==> src/rtl/conv_pkg.sv <==
// rtl/conv_pkg.sv - shared types and constants for the convolution stream controller
package conv_pkg;

    localparam int PIX_W = 8;

    typedef enum logic [1:0] {
        ST_IDLE   = 2'd0,
        ST_LOAD   = 2'd1,
        ST_STREAM = 2'd2,
        ST_DRAIN  = 2'd3
    } conv_state_t;

    typedef enum logic {
        STRIDE1 = 1'b0,
        STRIDE2 = 1'b1
    } conv_stride_t;

    // Weight words fetched per layer: one per kernel tap per input channel.
    function automatic int weight_words(input int in_ch, input int ksize);
        return in_ch * ksize * ksize;
    endfunction

endpackage

==> src/rtl/conv_pos_cnt.sv <==
// rtl/conv_pos_cnt.sv - pixel row/column tracker with kernel-window flags
// Ports: clear restarts at (0,0); advance registers the next position as the
// current output pixel; stride2 selects even-offset windows only.
// orow_cnt/ocol_cnt/orow_flag describe the current pixel and hold while idle;
// owin_valid pulses with the pixel when a full (stride-aligned) window ends there.
module conv_pos_cnt #(
    parameter int IMG_W = 32,
    parameter int IMG_H = 32,
    parameter int KSIZE = 3
) (
    input  logic                      clk,
    input  logic                      rst_n,
    input  logic                      clear,
    input  logic                      advance,
    input  logic                      stride2,
    output logic [$clog2(IMG_H)-1:0]  orow_cnt,
    output logic [$clog2(IMG_W)-1:0]  ocol_cnt,
    output logic                      orow_flag,
    output logic                      owin_valid
);

    localparam int RW = $clog2(IMG_H);
    localparam int CW = $clog2(IMG_W);
    localparam logic [RW-1:0] ROW_K = RW'(KSIZE - 1);
    localparam logic [CW-1:0] COL_K = CW'(KSIZE - 1);
    // (pos - (KSIZE-1)) is even exactly when pos[0] matches this parity bit.
    localparam logic          KPAR  = 1'((KSIZE - 1) % 2);

    logic [RW-1:0] nrow;
    logic [CW-1:0] ncol;
    logic          win_next;

    always_comb begin
        win_next = (nrow >= ROW_K) && (ncol >= COL_K);
        if (stride2) begin
            win_next = win_next && (nrow[0] == KPAR) && (ncol[0] == KPAR);
        end
    end

    always_ff @(posedge clk) begin
        if (!rst_n || clear) begin
            nrow       <= '0;
            ncol       <= '0;
            orow_cnt   <= '0;
            ocol_cnt   <= '0;
            orow_flag  <= 1'b0;
            owin_valid <= 1'b0;
        end else begin
            owin_valid <= advance && win_next;
            if (advance) begin
                orow_cnt  <= nrow;
                ocol_cnt  <= ncol;
                orow_flag <= (nrow >= ROW_K);
                if (ncol == CW'(IMG_W - 1)) begin
                    ncol <= '0;
                    nrow <= (nrow == RW'(IMG_H - 1)) ? '0 : nrow + 1'b1;
                end else begin
                    ncol <= ncol + 1'b1;
                end
            end
        end
    end

endmodule

==> src/rtl/conv_stream_ctrl.sv <==
// rtl/conv_stream_ctrl.sv - weight load and pixel streaming controller for a conv engine
// Optional feature macro: CONV_STREAM_STAT_EN (adds ostat_pix frame pixel counter).
// Ports: idata/idata_empty/odata_rd - data FIFO; ipara_empty/opara_rd - weight FIFO;
// istart/istride - frame start and stride select; odata_ch/odata_valid/orow_cnt/
// ocol_cnt/orow_flag/owin_valid - pixel stream out; opara_valid - per-channel weight
// strobe; ifinish_flag/oover_flag - downstream done handshake and frame-done pulse.
module conv_stream_ctrl
    import conv_pkg::*;
#(
    parameter int DATA_W = 64,
    parameter int IN_CH  = 3,
    parameter int KSIZE  = 3,
    parameter int IMG_W  = 32,
    parameter int IMG_H  = 32
) (
    input  logic                        clk,
    input  logic                        rst_n,
    input  logic [DATA_W-1:0]           idata,
    input  logic                        idata_empty,
    output logic                        odata_rd,
    input  logic                        ipara_empty,
    output logic                        opara_rd,
    input  logic                        istart,
    input  logic                        istride,
    output logic [IN_CH*PIX_W-1:0]      odata_ch,
    output logic                        odata_valid,
    output logic [$clog2(IMG_H)-1:0]    orow_cnt,
    output logic [$clog2(IMG_W)-1:0]    ocol_cnt,
    output logic                        orow_flag,
    output logic                        owin_valid,
    output logic [IN_CH-1:0]            opara_valid,
    input  logic                        ifinish_flag,
    output logic                        oover_flag
`ifdef CONV_STREAM_STAT_EN
    ,
    output logic [$clog2(IMG_W*IMG_H+1)-1:0] ostat_pix
`endif
);

    localparam int KK   = KSIZE * KSIZE;
    localparam int NW   = weight_words(IN_CH, KSIZE);
    localparam int NPIX = IMG_W * IMG_H;
    localparam int WPW  = $clog2(NW + 1);
    localparam int KKW  = (KK > 1) ? $clog2(KK) : 1;
    localparam int CHW  = (IN_CH > 1) ? $clog2(IN_CH) : 1;
    localparam int PPW  = $clog2(NPIX + 1);
    localparam int RW   = $clog2(IMG_H);
    localparam int CW   = $clog2(IMG_W);

    conv_state_t  state;
    conv_stride_t stride_q;
    logic [WPW-1:0] wpop;
    logic [KKW-1:0] wk;
    logic [CHW-1:0] wch;
    logic           last_strobe;
    logic [PPW-1:0] ppop;
    logic           data_pend;
    logic           frame_start;
    logic           last_pix;

    assign frame_start = (state == ST_IDLE) && istart;
    // Pops are gated by rst_n so nothing leaves either FIFO while reset is held.
    assign opara_rd = rst_n && (state == ST_LOAD) && !ipara_empty && (wpop != WPW'(NW));
    assign odata_rd = rst_n && (state == ST_STREAM) && !idata_empty && (ppop != PPW'(NPIX));
    assign last_pix = odata_valid && (orow_cnt == RW'(IMG_H - 1)) && (ocol_cnt == CW'(IMG_W - 1));

    generate
        if (DATA_W > IN_CH * PIX_W) begin : g_unused_hi
            logic unused_idata_hi;
            assign unused_idata_hi = &{1'b0, idata[DATA_W-1:IN_CH*PIX_W]};
        end
    endgenerate

    always_ff @(posedge clk) begin
        if (!rst_n) begin
            state       <= ST_IDLE;
            stride_q    <= STRIDE1;
            wpop        <= '0;
            wk          <= '0;
            wch         <= '0;
            last_strobe <= 1'b0;
            ppop        <= '0;
            data_pend   <= 1'b0;
            odata_valid <= 1'b0;
            odata_ch    <= '0;
            opara_valid <= '0;
            oover_flag  <= 1'b0;
        end else begin
            oover_flag  <= 1'b0;
            // Weight word appears on the FIFO one cycle after its pop.
            opara_valid <= opara_rd ? (IN_CH'(1) << wch) : '0;
            last_strobe <= opara_rd && (wpop == WPW'(NW - 1));
            // Data pop -> word on FIFO next cycle -> registered out the cycle after.
            data_pend   <= odata_rd;
            odata_valid <= data_pend;
            if (data_pend) begin
                odata_ch <= idata[IN_CH*PIX_W-1:0];
            end

            case (state)
                ST_IDLE: begin
                    if (istart) begin
                        stride_q <= conv_stride_t'(istride);
                        wpop     <= '0;
                        wk       <= '0;
                        wch      <= '0;
                        ppop     <= '0;
                        state    <= ST_LOAD;
                    end
                end
                ST_LOAD: begin
                    if (opara_rd) begin
                        wpop <= wpop + 1'b1;
                        if (wk == KKW'(KK - 1)) begin
                            wk  <= '0;
                            wch <= wch + 1'b1;
                        end else begin
                            wk <= wk + 1'b1;
                        end
                    end
                    if (last_strobe) begin
                        state <= ST_STREAM;
                    end
                end
                ST_STREAM: begin
                    if (odata_rd) begin
                        ppop <= ppop + 1'b1;
                    end
                    if (last_pix) begin
                        state <= ST_DRAIN;
                    end
                end
                ST_DRAIN: begin
                    if (ifinish_flag) begin
                        oover_flag <= 1'b1;
                        state      <= ST_IDLE;
                    end
                end
                default: state <= ST_IDLE;
            endcase
        end
    end

    conv_pos_cnt #(
        .IMG_W (IMG_W),
        .IMG_H (IMG_H),
        .KSIZE (KSIZE)
    ) u_pos_cnt (
        .clk        (clk),
        .rst_n      (rst_n),
        .clear      (frame_start),
        .advance    (data_pend),
        .stride2    (stride_q == STRIDE2),
        .orow_cnt   (orow_cnt),
        .ocol_cnt   (ocol_cnt),
        .orow_flag  (orow_flag),
        .owin_valid (owin_valid)
    );

`ifdef CONV_STREAM_STAT_EN
    always_ff @(posedge clk) begin
        if (!rst_n || frame_start) begin
            ostat_pix <= '0;
        end else if (data_pend) begin
            ostat_pix <= ostat_pix + 1'b1;
        end
    end
`endif

endmodule

==> config.mk <==
export PLATFORM = asap7
export DESIGN_NAME = conv_stream_ctrl
export DESIGN_NICKNAME = d
export VERILOG_FILES = /design/src/rtl/conv_pkg.sv /design/src/rtl/conv_pos_cnt.sv /design/src/rtl/conv_stream_ctrl.sv
export SDC_FILE = /design/constraint.sdc
export NUM_CORES = 1
export LEC_CHECK = 0
export ABC_CLOCK_PERIOD_IN_PS = 220
export BUFFER_PORTS_ARGS = -buffer_cell BUFx2_ASAP7_75t_R
export CAP_MARGIN = 20
export CELL_PAD_IN_SITES_DETAIL_PLACEMENT = 1
export CELL_PAD_IN_SITES_GLOBAL_PLACEMENT = 1
export CORE_ASPECT_RATIO = 1.1
export CORE_MARGIN = 2.5
export CORE_UTILIZATION = 36
export CORNER = BC
export DETAILED_ROUTE_END_ITERATION = 16
export PLACE_DENSITY_LB_ADDON = 0.1
export SETUP_SLACK_MARGIN = 15.0
export SLEW_MARGIN = 0
export SYNTH_ARGS = -nofsm -noshare
export SYNTH_HDL_FRONTEND = slang
export SYNTH_SLANG_ARGS = --single-unit
==> constraint.sdc <==
# times in ps, capacitances in fF
create_clock -name clk -period 220 [get_ports clk]
set_input_delay 44 -clock clk [delete_from_list [all_inputs] [get_ports clk]]
set_output_delay 44 -clock clk [all_outputs]
set_load 2 [all_outputs]
Word level (Yosys, flattened, before mapping):

Cells that the tools add are included.

* $add $sub $neg: 6
* $lt $le $gt $ge: 2
* eq/ne operators: 18
* shifts and indexed selects: 1
* multiplexer cells: 23
* bitwise logic cells: 2
* reduce and logical (&&, ||, !) cells: 29

Operators with widths (count)
* 5-bit equality test, second input constant: 5
* 11-bit two-way mux: 2
* 11-bit case mux with 2 select lines: 1
* 5-bit two-way mux: 4
* 5-bit by 1-bit adder with 5-bit output, second input constant: 3
* 1-bit logical AND: 14
* 2-bit two-way mux: 7
* 4-bit two-way mux: 3
* 2-bit inequality test, second input constant: 6
* 11-bit by 1-bit adder with 11-bit output, second input constant: 1
* 11-bit inequality test, second input constant: 1
* 5-bit by 2-bit greater-or-equal comparator with 1-bit output, second input constant: 2
* 5-bit case mux with 2 select lines: 1
* 2-bit case mux with 4 select lines: 1
* 4-bit case mux with 2 select lines: 1
* 2-bit AND reduction: 4
* 4-bit AND reduction: 2
* 3-bit AND reduction: 2
* 5-bit inequality test, second input constant: 1
* 4-bit by 1-bit adder with 4-bit output, second input constant: 1
* 2-bit equality test, second input constant: 2
* 4-bit equality test, second input constant: 1
* 2-bit case mux with 2 select lines: 1
* 2-bit nonzero test: 2
* 9 further kinds: 13

* register bits after elaboration: 78
* input bits: 71
* output and inout bits: 43
* logic and storage cells: 99

Longest topological paths before layout:

Gate-level depths: netlist (run 1).

* word-level depth: 6
* gate-level depth with buffers: 7
* mapped depth without buffers: 5

By module:

From an unflattened synthesis (run 1), not the netlist that was laid out.

* cell total of the unflattened synthesis: 388
* area total of the unflattened synthesis: 50.709 um^2

By module, submodules not included
* conv_stream_ctrl: instances 1, cells each 278, area an instance 36.581 um^2, sequential area each 16.330 um^2
* conv_pos_cnt: instances 1, cells each 110, area an instance 14.128 um^2, sequential area each 6.415 um^2

Worst setup path after synthesis (run 1):

OpenSTA, ideal clock, no wires.

* path type: register to register
* from: register u_pos_cnt.ncol[0]
* to: register u_pos_cnt.nrow[4]
* library setup time: 14.9 ps
* arrival: 200.9 ps
* required time: 205.1 ps
* setup slack: 4.2 ps
* cell stages (with the launch flop): 7
* buffers on the path: 1
* period minus slack after synthesis: 215.8 ps
* path through: DFFHQNx1 > BUFx6f > OR4x2 > OR4x2 > OR4x2 > XOR2x2 > AND2x4

* cells in the longest elaborated chain, start to end: 2

RTL lines
* start: declaration: line conv_pos_cnt.sv:30 `logic [CW-1:0] ncol;`
* start signal: assignment: line conv_pos_cnt.sv:58 `ncol <= ncol + 1'b1;`
* 5-bit equality test: line conv_pos_cnt.sv:54 `if (ncol == CW'(IMG_W - 1)) begin`
* 2-bit AND reduction (no source line)
* end signal: assignment: line conv_pos_cnt.sv:56 `nrow <= (nrow == RW'(IMG_H - 1)) ? '0 : nrow + 1'b1;`
* end: declaration: line conv_pos_cnt.sv:29 `logic [RW-1:0] nrow;`

Every way passes these cells.
A chain may end at the register's enable or synchronous reset.

Final worst setup path (run 1):

* from: register wpop[2]
* to: output port opara_rd

* cells in the longest elaborated chain, start to end: 2

RTL lines
* start: declaration: line conv_stream_ctrl.sv:52 `logic [WPW-1:0] wpop;`
* start signal: assignment: line conv_stream_ctrl.sv:113 `wpop <= wpop + 1'b1;`
* 5-bit inequality test: line conv_stream_ctrl.sv:63 `assign opara_rd = rst_n && (state == ST_LOAD) && !ipara_empty && (wpop != WPW'(NW));`
* 1-bit logical AND: line conv_stream_ctrl.sv:63
* end: declaration: line conv_stream_ctrl.sv:22 `output logic opara_rd,`

Every way passes these cells.

==> summary.txt, run 1 <==
Clock network
  – TritonCTS clock tree: built
  – Clk root buf: BUFx4
  – CTS Buf Count: 9
  – CTS sink count: a little under 80
  – Clock Path Buffers: 2
  – Hold Buf Count CTS: 0
  – Clock Pin Slew Worst Setup and Hold Paths: 18 ps
  – Htree depth: 3
  – Worst-Skew Late Latency: 48 ps

Synth
  – Syn Area/Cell: 0.1311 µm²
  – Commonest cells in the netlist: DFFHQNx1, INVx1, OA211x2, OR2x2, AND3x1
  – Synth area leader: DFFHQNx1
  – Cell Area, Synth: a little under 50 µm²
  – Unique cell type count in the Yosys netlist: 26
  – Most used DFF post-synth: DFFHQNx1
  – Flops & latches, synth: 78
  – Top post-synthesis cells by area: DFFHQNx1, OA211x2, INVx1, OR2x2, AND3x1
  – Syn Nets: 442
  – Synth warnings: 1
  – Syn Inst Count: 371
  – Asr flop ratio synth: 0
  – Count leader, synth: DFFHQNx1
  – Sequential fraction of the synthesis area: 0.4678
  – Synth top area share: 0.4678

Layout
  – Fillcell total: 890
  – Design area: 60.00 µm²
  – Area Overhead vs Synth: 23.39%
  – Multi-input logic area: around 22 µm²
  – Sequential cell area: 22.79 µm²
  – Antenna cells: 0
  – Share of post-route cells with drive strength above 1: 0.4829
  – Fin nets: 534
  – Finished Layout Cells: 556

GRT
  – First-pass GRT wire length: 1719 µm
  – Grt total ovfl: 0
  – Largest net degree at the start of global routing: 37
  – Vias in the first global route: between 3000 and 4000
  – Aggregate global-route resource usage: 0.04843

STA
  – Rel. slew slack: 0.7978
  – Final Setup Violations: 0
  – Tmin final: between 200 and 250 ps
  – Max-slew violations: 0
  – FMAX: roughly 4.7 GHz
  – RSZ-0062 raised after global routing: true
  – Final Hold Fails: 0
  – Part of the cycle the worst path needs: 0.9724
  – Clock skew: 3.083 ps
  – Slew @ Worst Pin: 64.70 ps

Power
  – Net Switching: 218.3 µW
  – Logic pwr share: 0.056
  – Sequential group share of total power: 0.525
  – Pint: 806.5 µW
  – Power Dens Cells: 17080 mW/mm²
  – Sw frac: 0.2130
  – Leakage: 42.12 nW
  – Clk network pwr share: 0.419
  – Max VDD drop: between 10 and 15 mV

Drt
  – Total wire length: 1108 µm
  – Via density: 6.160
  – Routed via count: roughly 3400
  – ANT nets after route: 0
  – Drt initial violations: 94
  – Wire per inst: 1.993 µm
  – Post-route DRC: 0
  – Drt pass-1 iters: 4

Floorplan
  – Die H: roughly 17 µm
  – Die Footprint: 276.4 µm²
  – # IOs: 114
  – Die Wd: between 15 and 20 µm
  – Row cnt: 44
  – Initial core utilization: 0.3715
  – Core Area: 130.9 µm²

Place
  – Dpl cell area: about 56 µm²
  – Cell count after placement: roughly 530
  – RePlAce Congestion: 0.5244
  – Port Buffers: 73
  – Hpwl dp: 816.7 µm

Setup path
  – CP Launch Type: flop
  – Crit path max fanout: 4
  – Worst setup EP type: output port
  – Critical path type: flop to output port
  – Crit path arrival time: 170 ps
  – Req. time, crit path: 176 ps

Worst hold path
  – Hold crit path type: input pin to flop

Flow run
  – Max-Cap Viols: 0

Run status
  – Status: completed
## cell families after synthesis
family	share of synthesized area
buf+inv	0.08546
flops	0.4678
compound gates	0.1823
simple gates	0.2381
xor+xnor	0.02639
## routing by layer
layer	track usage	up-vias	routed length [µm]
M2	0.1091	1823	489
M1	-	1431	-
M3	0.08471	120	481
M4	0.02311	51	84
M6	0	0	0
M5	0.02069	0	52
M7	0	-	0
## final timing paths
kind | from | to | slack (ps) | cells after the start
max | wpop[2] | opara_rd | 6 | 4
min reg2reg | wch[0] | opara_valid[0] | 47 | 1
max reg2reg | u_pos_cnt.ncol[1] | u_pos_cnt.nrow[4] | 20 | 5
min | ifinish_flag | oover_flag | 9 | 2
## cell usage in the layout, fill, tap and decap left out
cell / count
AND5x2: 1
BUFx12: 1
AOI21x1: 4
DFFHQNx2: 3
INVx2: 1
OR4x2: 3
OR4x1: 7
AND2x4: 2
OR2x2: 29
DFFHQNx1: 75
OR3x1: 12
BUFx6f: 1
INVx1: 59
AND2x2: 11
NAND2x1: 18
AO32x1: 2
AND5x1: 1
XOR2x2: 5
BUFx2: 71
OA211x2: 41
AND4x2: 1
BUFx24: 1
AND3x1: 22
BUFx4: 9
OA21x2: 8
AOI211x1: 1
AND4x1: 7
OR5x1: 3
BUFx3: 29
NOR2x1: 8
XNOR2x2: 3
BUFx4f: 5
OR3x4: 1
OAI21x1: 13
AO21x1: 10
## layout make-up
| type | count | area share |
|---|---|---|
| Sequential cell | 78 | 0.3798 |
| Multi-Input combinational cell | 213 | 0.3662 |
| Timing Repair Buffer | 101 | 0.1310 |
| Inverter | 60 | 0.04399 |
| Tap cell | 88 | 0.04277 |
| Clock buffer | 16 | 0.03621 |
## timing repair
item	CTS	global route
gates resized for setup	11	0
pin swaps	4	1
setup buffers	12	0
endpoints found under the setup margin	2	2
## worst max-delay path: stages, from the launching register on
cell and delay (ps):
DFFHQNx1 41, INVx1 9, OR5x1 38, AND2x4 22, BUFx6f 12
## flip-flops by register name (all words and copies together), names as in the netlist
signal and flops:
u_pos_cnt.nrow 5, u_pos_cnt.orow_cnt 5, ppop 11, last_strobe 1, wpop 5, opara_valid 3, state 2, oover_flag 1
u_pos_cnt.orow_flag 1, u_pos_cnt.ocol_cnt 5, wk 4, wch 2, u_pos_cnt.ncol 5, data_pend 1, odata_valid 1, odata_ch 24
u_pos_cnt.owin_valid 1, stride_q 1
## power by group through the flow
stage / clock [mW] / combinational [mW] / sequential [mW]
after floorplan: 0 / 0.0360 / 0.559
after global placement: 0 / 0.0556 / 0.559
after detailed placement: 0 / 0.0560 / 0.559
after CTS: 0.437 / 0.0585 / 0.538
after global routing: 0.454 / 0.0610 / 0.537
final: 0.429 / 0.0577 / 0.538
## per-stage QoR
step / setup TNS, ps / worst slack, ps / power [mW] / util / hold slack [ps]
4_1_cts: 0 / 3.626 / 1.033 / 0.4584 / 7.510
6_report: 0 / 6.073 / 1.025 / 0.4584 / 9.226
5_1_grt: -4.500 / -3.676 / 1.052 / 0.4584 / 5.040
2_1_floorplan: 0 / 10.07 / 0.5954 / - / 38.59
3_5_place_dp: 0 / 16.12 / 0.6147 / 0.4308 / 40.33
3_3_place_gp: 0 / 15.90 / 0.6142 / 0.4308 / 40.02
(Power assumes the default switching activity.)
==> run 2, diff against run 1 <==
--- a/config.mk
+++ b/config.mk
@@ -15,6 +15,7 @@
 export CORE_UTILIZATION = 36
 export CORNER = BC
 export DETAILED_ROUTE_END_ITERATION = 16
+export MAX_ROUTING_LAYER = M5
 export PLACE_DENSITY_LB_ADDON = 0.1
 export SETUP_SLACK_MARGIN = 15.0
 export SLEW_MARGIN = 0
==> run 2 against run 1 <==
Core utilization shrank 0.17 points. Highest routed layer unchanged. Clock-buffer cell count down 1. Critical path depth is the same. Critical path type unchanged. Global-route usage rose by 1.5 points.
==> summary.txt, run 2 (synthesis results as in run 1) <==
Setup path
  – Slowest CP cell: DFFHQNx1
  – FF-to-FF setup slack: 18 ps (-2 ps)
  – Worst Setup SP: ppop[8]
  – Cells along the critical path: AND3x1 -> AND5x2 -> NOR2x1 -> BUFx3
  – WP buf/inv: 1 (-1)
  – CP Launch Type: flop
  – Req. time, crit path: 176 ps (about the same)
  – CP top delay family: simple AND/OR/NAND/NOR gates
  – Slowest stage delay, CP: 41 ps (about the same)
  – Worst setup EP type: output port
  – Crit path arrival time: 171 ps (about the same)
  – R2R cell count: 5 (unchanged)
  – Critical path type: flop to output port
  – Reg2reg start: u_pos_cnt.ncol[1]
  – Crit path max fanout: 3 (-1)
  – CP Depth: 4 (unchanged)

Layout
  – Util after Layout: 0.4568 (-0.001671)
  – Area Overhead vs Synth: 22.94%
  – Commonest non-fill, non-tap cell in the layout: DFFHQNx1
  – Fillcell total: 882 (-0.90%)
  – Most frequent cells in the layout: DFFHQNx1, BUFx2, INVx1
  – Most flops, register: odata_ch
  – Fin nets: 535 (+0.19%)
  – Finished Layout Cells: 557 (+0.18%)
  – Antenna cells: 0 (unchanged)
  – Share of post-route cells with drive strength above 1: 0.4840 (+0.001103)
  – Registers with the most flip-flops: odata_ch: 24 flops, ppop: 11 flops
  – Largest register FFs: 24 (unchanged)

Floorplan
  – Initial core utilization: 0.3715 (unchanged)
  – Row cnt: 44 (unchanged)
  – Die Footprint: 276.4 µm² (unchanged)
  – Die H: 17.19 µm (unchanged)
  – Die Wd: 16.08 µm (unchanged)
  – Core Area: 130.9 µm² (unchanged)
  – # IOs: 114 (unchanged)

Place
  – Hpwl dp: 811.4 µm (-0.65%)
  – Port Buffers: 73 (unchanged)
  – DP Worst Slack: 16.23 ps (+0.1079 ps)
  – Cell count after placement: 528 (unchanged)
  – RePlAce Congestion: 0.5487 (+4.6%)

Drt
  – Wire per inst: 1.984 µm (-0.45%)
  – Drt pass-1 iters: 4 (unchanged)
  – WL M4: 80 µm (-4.8%)
  – Post-route DRC: 0 (unchanged)
  – Via density: 6.237 (+1.2%)
  – Routed via count: 3474 (+1.4%)
  – M2 Wirelength: 484 µm (-1.0%)
  – Total wire length: 1105 µm (-0.27%)
  – ANT nets after route: 0 (unchanged)
  – M3 WL: 487 µm (+1.2%)
  – Drt initial violations: 112 (+19%)

STA
  – Slew @ Worst Pin: 60.68 ps (-4.019 ps)
  – Final Setup Violations: 0 (unchanged)
  – Final setup margin: 5.237 ps (-0.8368 ps)
  – Tmin final: 214.8 ps (+0.8368 ps)
  – Part of the cycle the worst path needs: 0.9762 (+0.003803)
  – RSZ-0062 raised after global routing: true
  – Rel. slew slack: 0.8104 (+0.01256)
  – Max-slew violations: 0 (unchanged)
  – Clock skew: 2.557 ps (-0.5262 ps)
  – FMAX: 4.656 GHz (-0.39%)
  – Final Hold Fails: 0 (unchanged)

Power
  – Tot Pwr: 977.5 µW (-4.6%)
  – Leakage: 41.95 nW (-0.42%)
  – Power Dens Cells: 16350 mW/mm² (-4.3%)
  – Max VDD drop: 5.147 mV (-56%)

GRT
  – Aggregate global-route resource usage: 0.06300 (+0.01457)
  – Largest net degree at the start of global routing: 37 (unchanged)
  – Vias in the first global route: 3356 (-1.3%)
  – First-pass GRT wire length: 1732 µm (+0.76%)
  – Grt total ovfl: 0 (unchanged)

Clock network
  – Htree depth: 3 (unchanged)
  – Worst-Skew Late Latency: 47 ps (about the same)
  – Hold Buf Count CTS: 0 (unchanged)
  – TritonCTS clock tree: built
  – CTS sink count: 78 (unchanged)
  – Clk root buf: BUFx4
  – Clock Path Buffers: 2 (unchanged)
  – Clock Pin Slew Worst Setup and Hold Paths: 18 ps (about the same)
  – CTS Buf Count: 9 (unchanged)

Flow run
  – Max-Cap Viols: 0 (unchanged)

Worst hold path
  – HP Start: ifinish_flag
  – Hold crit path type: input pin to flop
  – Number of cells on the worst hold path: 2 (unchanged)

Run status
  – Status: completed
## run 2: cell types whose count changed in the layout (fill, tap and decap cells not counted), sizes merged
cell  change
INV       +1
## run 2: power by group
| part | total, mW | switching (mW) | leakage, nW | internal (mW) |
|---|---|---|---|---|
| clock | 0.382 | 0.186 | 1.48 | 0.195 |
| combinational | 0.0578 | 0.0295 | 27.5 | 0.0283 |
| sequential | 0.538 | 0.00234 | 13.0 | 0.536 |
## run 2: final cells by class
| cell class | instances | area [µm²] | share of cell area |
|---|---|---|---|
| clock inverter | 1 | 0.1021 | 0.001707 |
| tap | 88 | 2.566 | 0.04293 |
| multi-input combinational | 213 | 21.97 | 0.3676 |
| sequential | 78 | 22.79 | 0.3812 |
| timing repair buffer | 102 | 7.946 | 0.1329 |
| inverter | 60 | 2.639 | 0.04415 |
| clock buffer | 15 | 1.764 | 0.02951 |
## run 2: worst reg2reg max path, stage by stage (launching register included)
cell and delay, ps:
DFFHQNx1 41, OR4x2 40, OR4x2 41, OR4x2 35, XOR2x2 25, AND2x4 13
## run 2: worst paths after layout
check                                    endpoint
worst min register to register     opara_valid[0]
worst max register to register  u_pos_cnt.nrow[4]
worst max-delay path                     odata_rd
worst min-delay path                   oover_flag
## run 2: metal layers
| metal | vias up | part of all wire | GRT usage |
|---|---|---|---|
| M1 | 1433 | - | - |
| M2 | 1843 | 0.44 | 0.1105 |
| M3 | 146 | 0.44 | 0.08608 |
| M4 | 52 | 0.072 | 0.01933 |
| M5 | 0 | 0.048 | 0.02183 |
| M6 | 0 | 0 | - |
| M7 | - | 0 | - |
## run 2: through the flow
step / hold slack, ps / cell area [µm²] / setup TNS, ps
floorplan: 38.59 / 48.62 / 0
global placement: 40.03 / 56.38 / 0
detailed placement: 40.42 / 56.38 / 0
CTS: 7.781 / 59.57 / 0
global route: 6.322 / 59.78 / -3.543
finish: 9.563 / 59.78 / 0
## run 2: what timing repair did
action,CTS,global route
pin swaps,4,4
setup buffers,11,2
gates resized for setup,9,2
endpoints found under the setup margin,2,2
==> run 3, diff against run 2 <==
--- a/config.mk
+++ b/config.mk
@@ -12,7 +12,7 @@
 export CELL_PAD_IN_SITES_GLOBAL_PLACEMENT = 1
 export CORE_ASPECT_RATIO = 1.1
 export CORE_MARGIN = 2.5
-export CORE_UTILIZATION = 36
+export CORE_UTILIZATION = 37
 export CORNER = BC
 export DETAILED_ROUTE_END_ITERATION = 16
 export MAX_ROUTING_LAYER = M5
@@ -21,4 +21,6 @@
 export SLEW_MARGIN = 0
 export SYNTH_ARGS = -nofsm -noshare
 export SYNTH_HDL_FRONTEND = slang
+export SYNTH_HIERARCHICAL = 1
+export SYNTH_MINIMUM_KEEP_SIZE = 0
 export SYNTH_SLANG_ARGS = --single-unit
==> run 3 against run 2 <==
The flow now finishes with violations (negative setup slack). Flip-flop and latch count is the same. First-iteration DRC count shrank 32%. Critical path depth grew 1. Global-route usage grew 0.11 points. Clock power grew 21%. Synthesized cell count grew 4.6%. Area after synthesis grew 4.3%. Clock-buffer cell count shrank 4. Clock skew grew 0.94 ps. Critical endpoint unchanged. Highest routed layer unchanged.
==> summary.txt, run 3 <==
Power
  – Leakage: 43.05 nW (+2.6%)
  – Sequential group share of total power: 0.505 (-0.046)
  – Max VDD drop: 7.721 mV (+50%)
  – Pint: 804.7 µW (+5.9%)
  – Tot Pwr: 1.063 mW (+8.7%)
  – Sw frac: 0.2428 (+0.01991)
  – Logic pwr share: 0.061 (+0.002)
  – Power Dens Cells: 17140 mW/mm² (+4.8%)
  – Clk network pwr share: 0.434 (+0.044)
  – Net Switching: 258.1 µW (+18%)

Setup path
  – Worst setup EP type: output port
  – FF-to-FF setup slack: 22 ps (+4 ps)
  – CP Launch Type: flop
  – Req. time, crit path: 176 ps (about the same)
  – Crit path max fanout: 4 (+1)
  – Critical path type: flop to output port
  – Reg2reg start: wpop[2]
  – Slowest stage delay, CP: 47 ps (+6 ps)
  – RR Endpoint: wch[1]
  – Crit path arrival time: 203 ps (+32 ps)
  – Cells along the critical path: AND4x1 -> AND5x2 -> AND4x2 -> NOR2x2 -> BUFx6f
  – R2R cell count: 6 (+1)
  – Slowest CP cell: DFFHQNx1

Clock network
  – Clk root buf: BUFx4
  – Hold Buf Count CTS: 0 (unchanged)
  – Htree depth: 3 (unchanged)
  – Clock Path Buffers: 2 (unchanged)
  – Worst-Skew Late Latency: 49 ps (+2 ps)
  – Clock Pin Slew Worst Setup and Hold Paths: 20 ps (+2 ps)
  – CTS sink count: 78 (unchanged)
  – CTS Buf Count: 9 (unchanged)
  – TritonCTS clock tree: built

Floorplan
  – Initial core utilization: 0.3837 (+0.01217)
  – # IOs: 114 (unchanged)
  – Core Area: 132.2 µm² (+0.98%)
  – Die H: 17.28 µm (+0.52%)
  – Die Footprint: 279.2 µm² (+1.0%)
  – Row cnt: 44 (unchanged)
  – Die Wd: 16.16 µm (+0.50%)

Layout
  – Most flops, register: odata_ch
  – Most frequent cells in the layout: DFFHQNx1, BUFx2, INVx1
  – Registers with the most flip-flops: odata_ch: 24 flops, ppop: 11 flops
  – Util after Layout: 0.4692 (+0.01244)
  – Commonest non-fill, non-tap cell in the layout: DFFHQNx1
  – Share of post-route cells with drive strength above 1: 0.4887 (+0.004651)
  – Fin nets: 551 (+3.0%)
  – Design area: 62.01 µm² (+3.7%)
  – Antenna cells: 0 (unchanged)
  – Finished Layout Cells: 573 (+2.9%)
  – Area Overhead vs Synth: 22.28%
  – Largest register FFs: 24 (unchanged)

Synth
  – Flops & latches, synth: 78 (unchanged)
  – Asr flop ratio synth: 0 (unchanged)
  – Syn Inst Count: 388 (+4.6%)
  – Syn Area/Cell: 0.1307 µm² (-0.28%)
  – Syn Nets: 459 (+3.8%)
  – Most used DFF post-synth: DFFHQNx1
  – Unique cell type count in the Yosys netlist: 36 (+38%)
  – Synth area leader: DFFHQNx1
  – Cell Area, Synth: 50.71 µm² (+4.3%)
  – Count leader, synth: DFFHQNx1
  – Synth top area share: 0.4485 (-0.01923)
  – Commonest cells in the netlist: DFFHQNx1, INVx1, OA211x2, OR2x2
  – Top post-synthesis cells by area: DFFHQNx1, OA211x2, INVx1, OR2x2, AND2x2
  – Sequential fraction of the synthesis area: 0.4485 (-0.01923)
  – Synth warnings: 33 (+32)

STA
  – Final Hold Fails: 0 (unchanged)
  – Rel. slew slack: 0.7978 (-0.01259)
  – FMAX: 4.050 GHz (-13%)
  – Clock skew: 3.492 ps (+0.9352 ps)
  – Final hold slack: 8.365 ps (-1.198 ps)
  – Final setup margin: -26.90 ps (-32.13 ps)
  – Part of the cycle the worst path needs: 1.122 (+0.1461)
  – Final Setup Violations: 1 (+1)
  – Slew @ Worst Pin: 64.71 ps (+4.029 ps)
  – TNS Setup: -26.90 ps (-26.90 ps)
  – RSZ-0062 raised after global routing: true
  – Tmin final: 246.9 ps (+32.13 ps)
  – Max-slew violations: 0 (unchanged)

Drt
  – Wire per inst: 1.991 µm (+0.37%)
  – ANT nets after route: 0 (unchanged)
  – Total wire length: 1141 µm (+3.3%)
  – Via density: 6.391 (+2.5%)
  – Routed via count: 3662 (+5.4%)
  – Drt initial violations: 76 (-32%)
  – Drt pass-1 iters: 4 (unchanged)
  – Post-route DRC: 0 (unchanged)

GRT
  – Aggregate global-route resource usage: 0.06406 (+0.001058)
  – Grt total ovfl: 0 (unchanged)
  – Vias in the first global route: 3509 (+4.6%)
  – Largest net degree at the start of global routing: 40 (+8.1%)
  – First-pass GRT wire length: 1763 µm (+1.8%)

Place
  – DP Worst Slack: 15.77 ps (-0.4626 ps)
  – Port Buffers: 73 (unchanged)
  – Dpl cell area: 58.20 µm² (+3.2%)
  – Hpwl dp: 852.2 µm (+5.0%)
  – Cell count after placement: 545 (+3.2%)
  – RePlAce Congestion: 0.5577 (+1.6%)

Worst hold path
  – Hold crit path type: input pin to flop
  – Number of cells on the worst hold path: 2 (unchanged)
  – Worst Hold End: oover_flag
  – HP Start: ifinish_flag

Run status
  – Status: finished with violations
  – Violated checks: negative setup slack

Flow run
  – Max-Cap Viols: 0 (unchanged)
-- run 3: cell families after synthesis --
kind of cell | share of synthesized area
buf+inv | 0.09891
xor+xnor | 0.01898
compound gates | 0.1903
simple gates | 0.2432
flops | 0.4485
-- run 3: timing repair --
item | CTS | global route
pin swaps | 4 | 3
gates resized for setup | 7 | 1
setup endpoints to repair | 2 | 2
setup buffers | 8 | 4
-- run 3: worst max-delay path by stage --
stage / startpoint / to / cells past startpoint
after floorplan: data_pend / u_pos_cnt/nrow[4] / 6
after global placement: ppop[1] / odata_rd / 5
after detailed placement: ppop[1] / odata_rd / 5
after CTS: ppop[1] / odata_rd / 5
after global routing: ppop[1] / odata_rd / 5
final: ppop[1] / odata_rd / 5
-- run 3: critical path, delay by kind of cell (launching register included) --
kind	cells	cell delay, ps
buf+inv	1	14
simple gates	4	92
flops	1	47
-- run 3: power by group through the flow --
stage                     clock network, mW  registers [mW]  logic [mW]
after floorplan                           0           0.558      0.0421
after global placement                    0           0.560      0.0607
after detailed placement                  0           0.560      0.0611
after CTS                             0.469           0.537      0.0643
after global routing                  0.485           0.537      0.0679
final                                 0.462           0.537      0.0644
-- run 3: area by class of cell --
| cell class | count | area, µm² |
|---|---|---|
| fillers | 897 | 70.14 |
| multi-input cells | 219 | 23.01 |
| flip-flops and latches | 78 | 22.77 |
| repair buffers | 101 | 7.975 |
| inverters | 71 | 3.164 |
| well taps | 88 | 2.566 |
| clock buffers | 11 | 1.793 |
| clock inverters | 5 | 0.7290 |
-- run 3: routing by layer --
metal	track usage	routed length, µm	vias up
M1	-	-	1496
M2	0.1003	448	1963
M3	0.09372	543	147
M4	0.02133	77	56
M5	0.02605	72	0
M6	-	0	0
M7	-	0	-
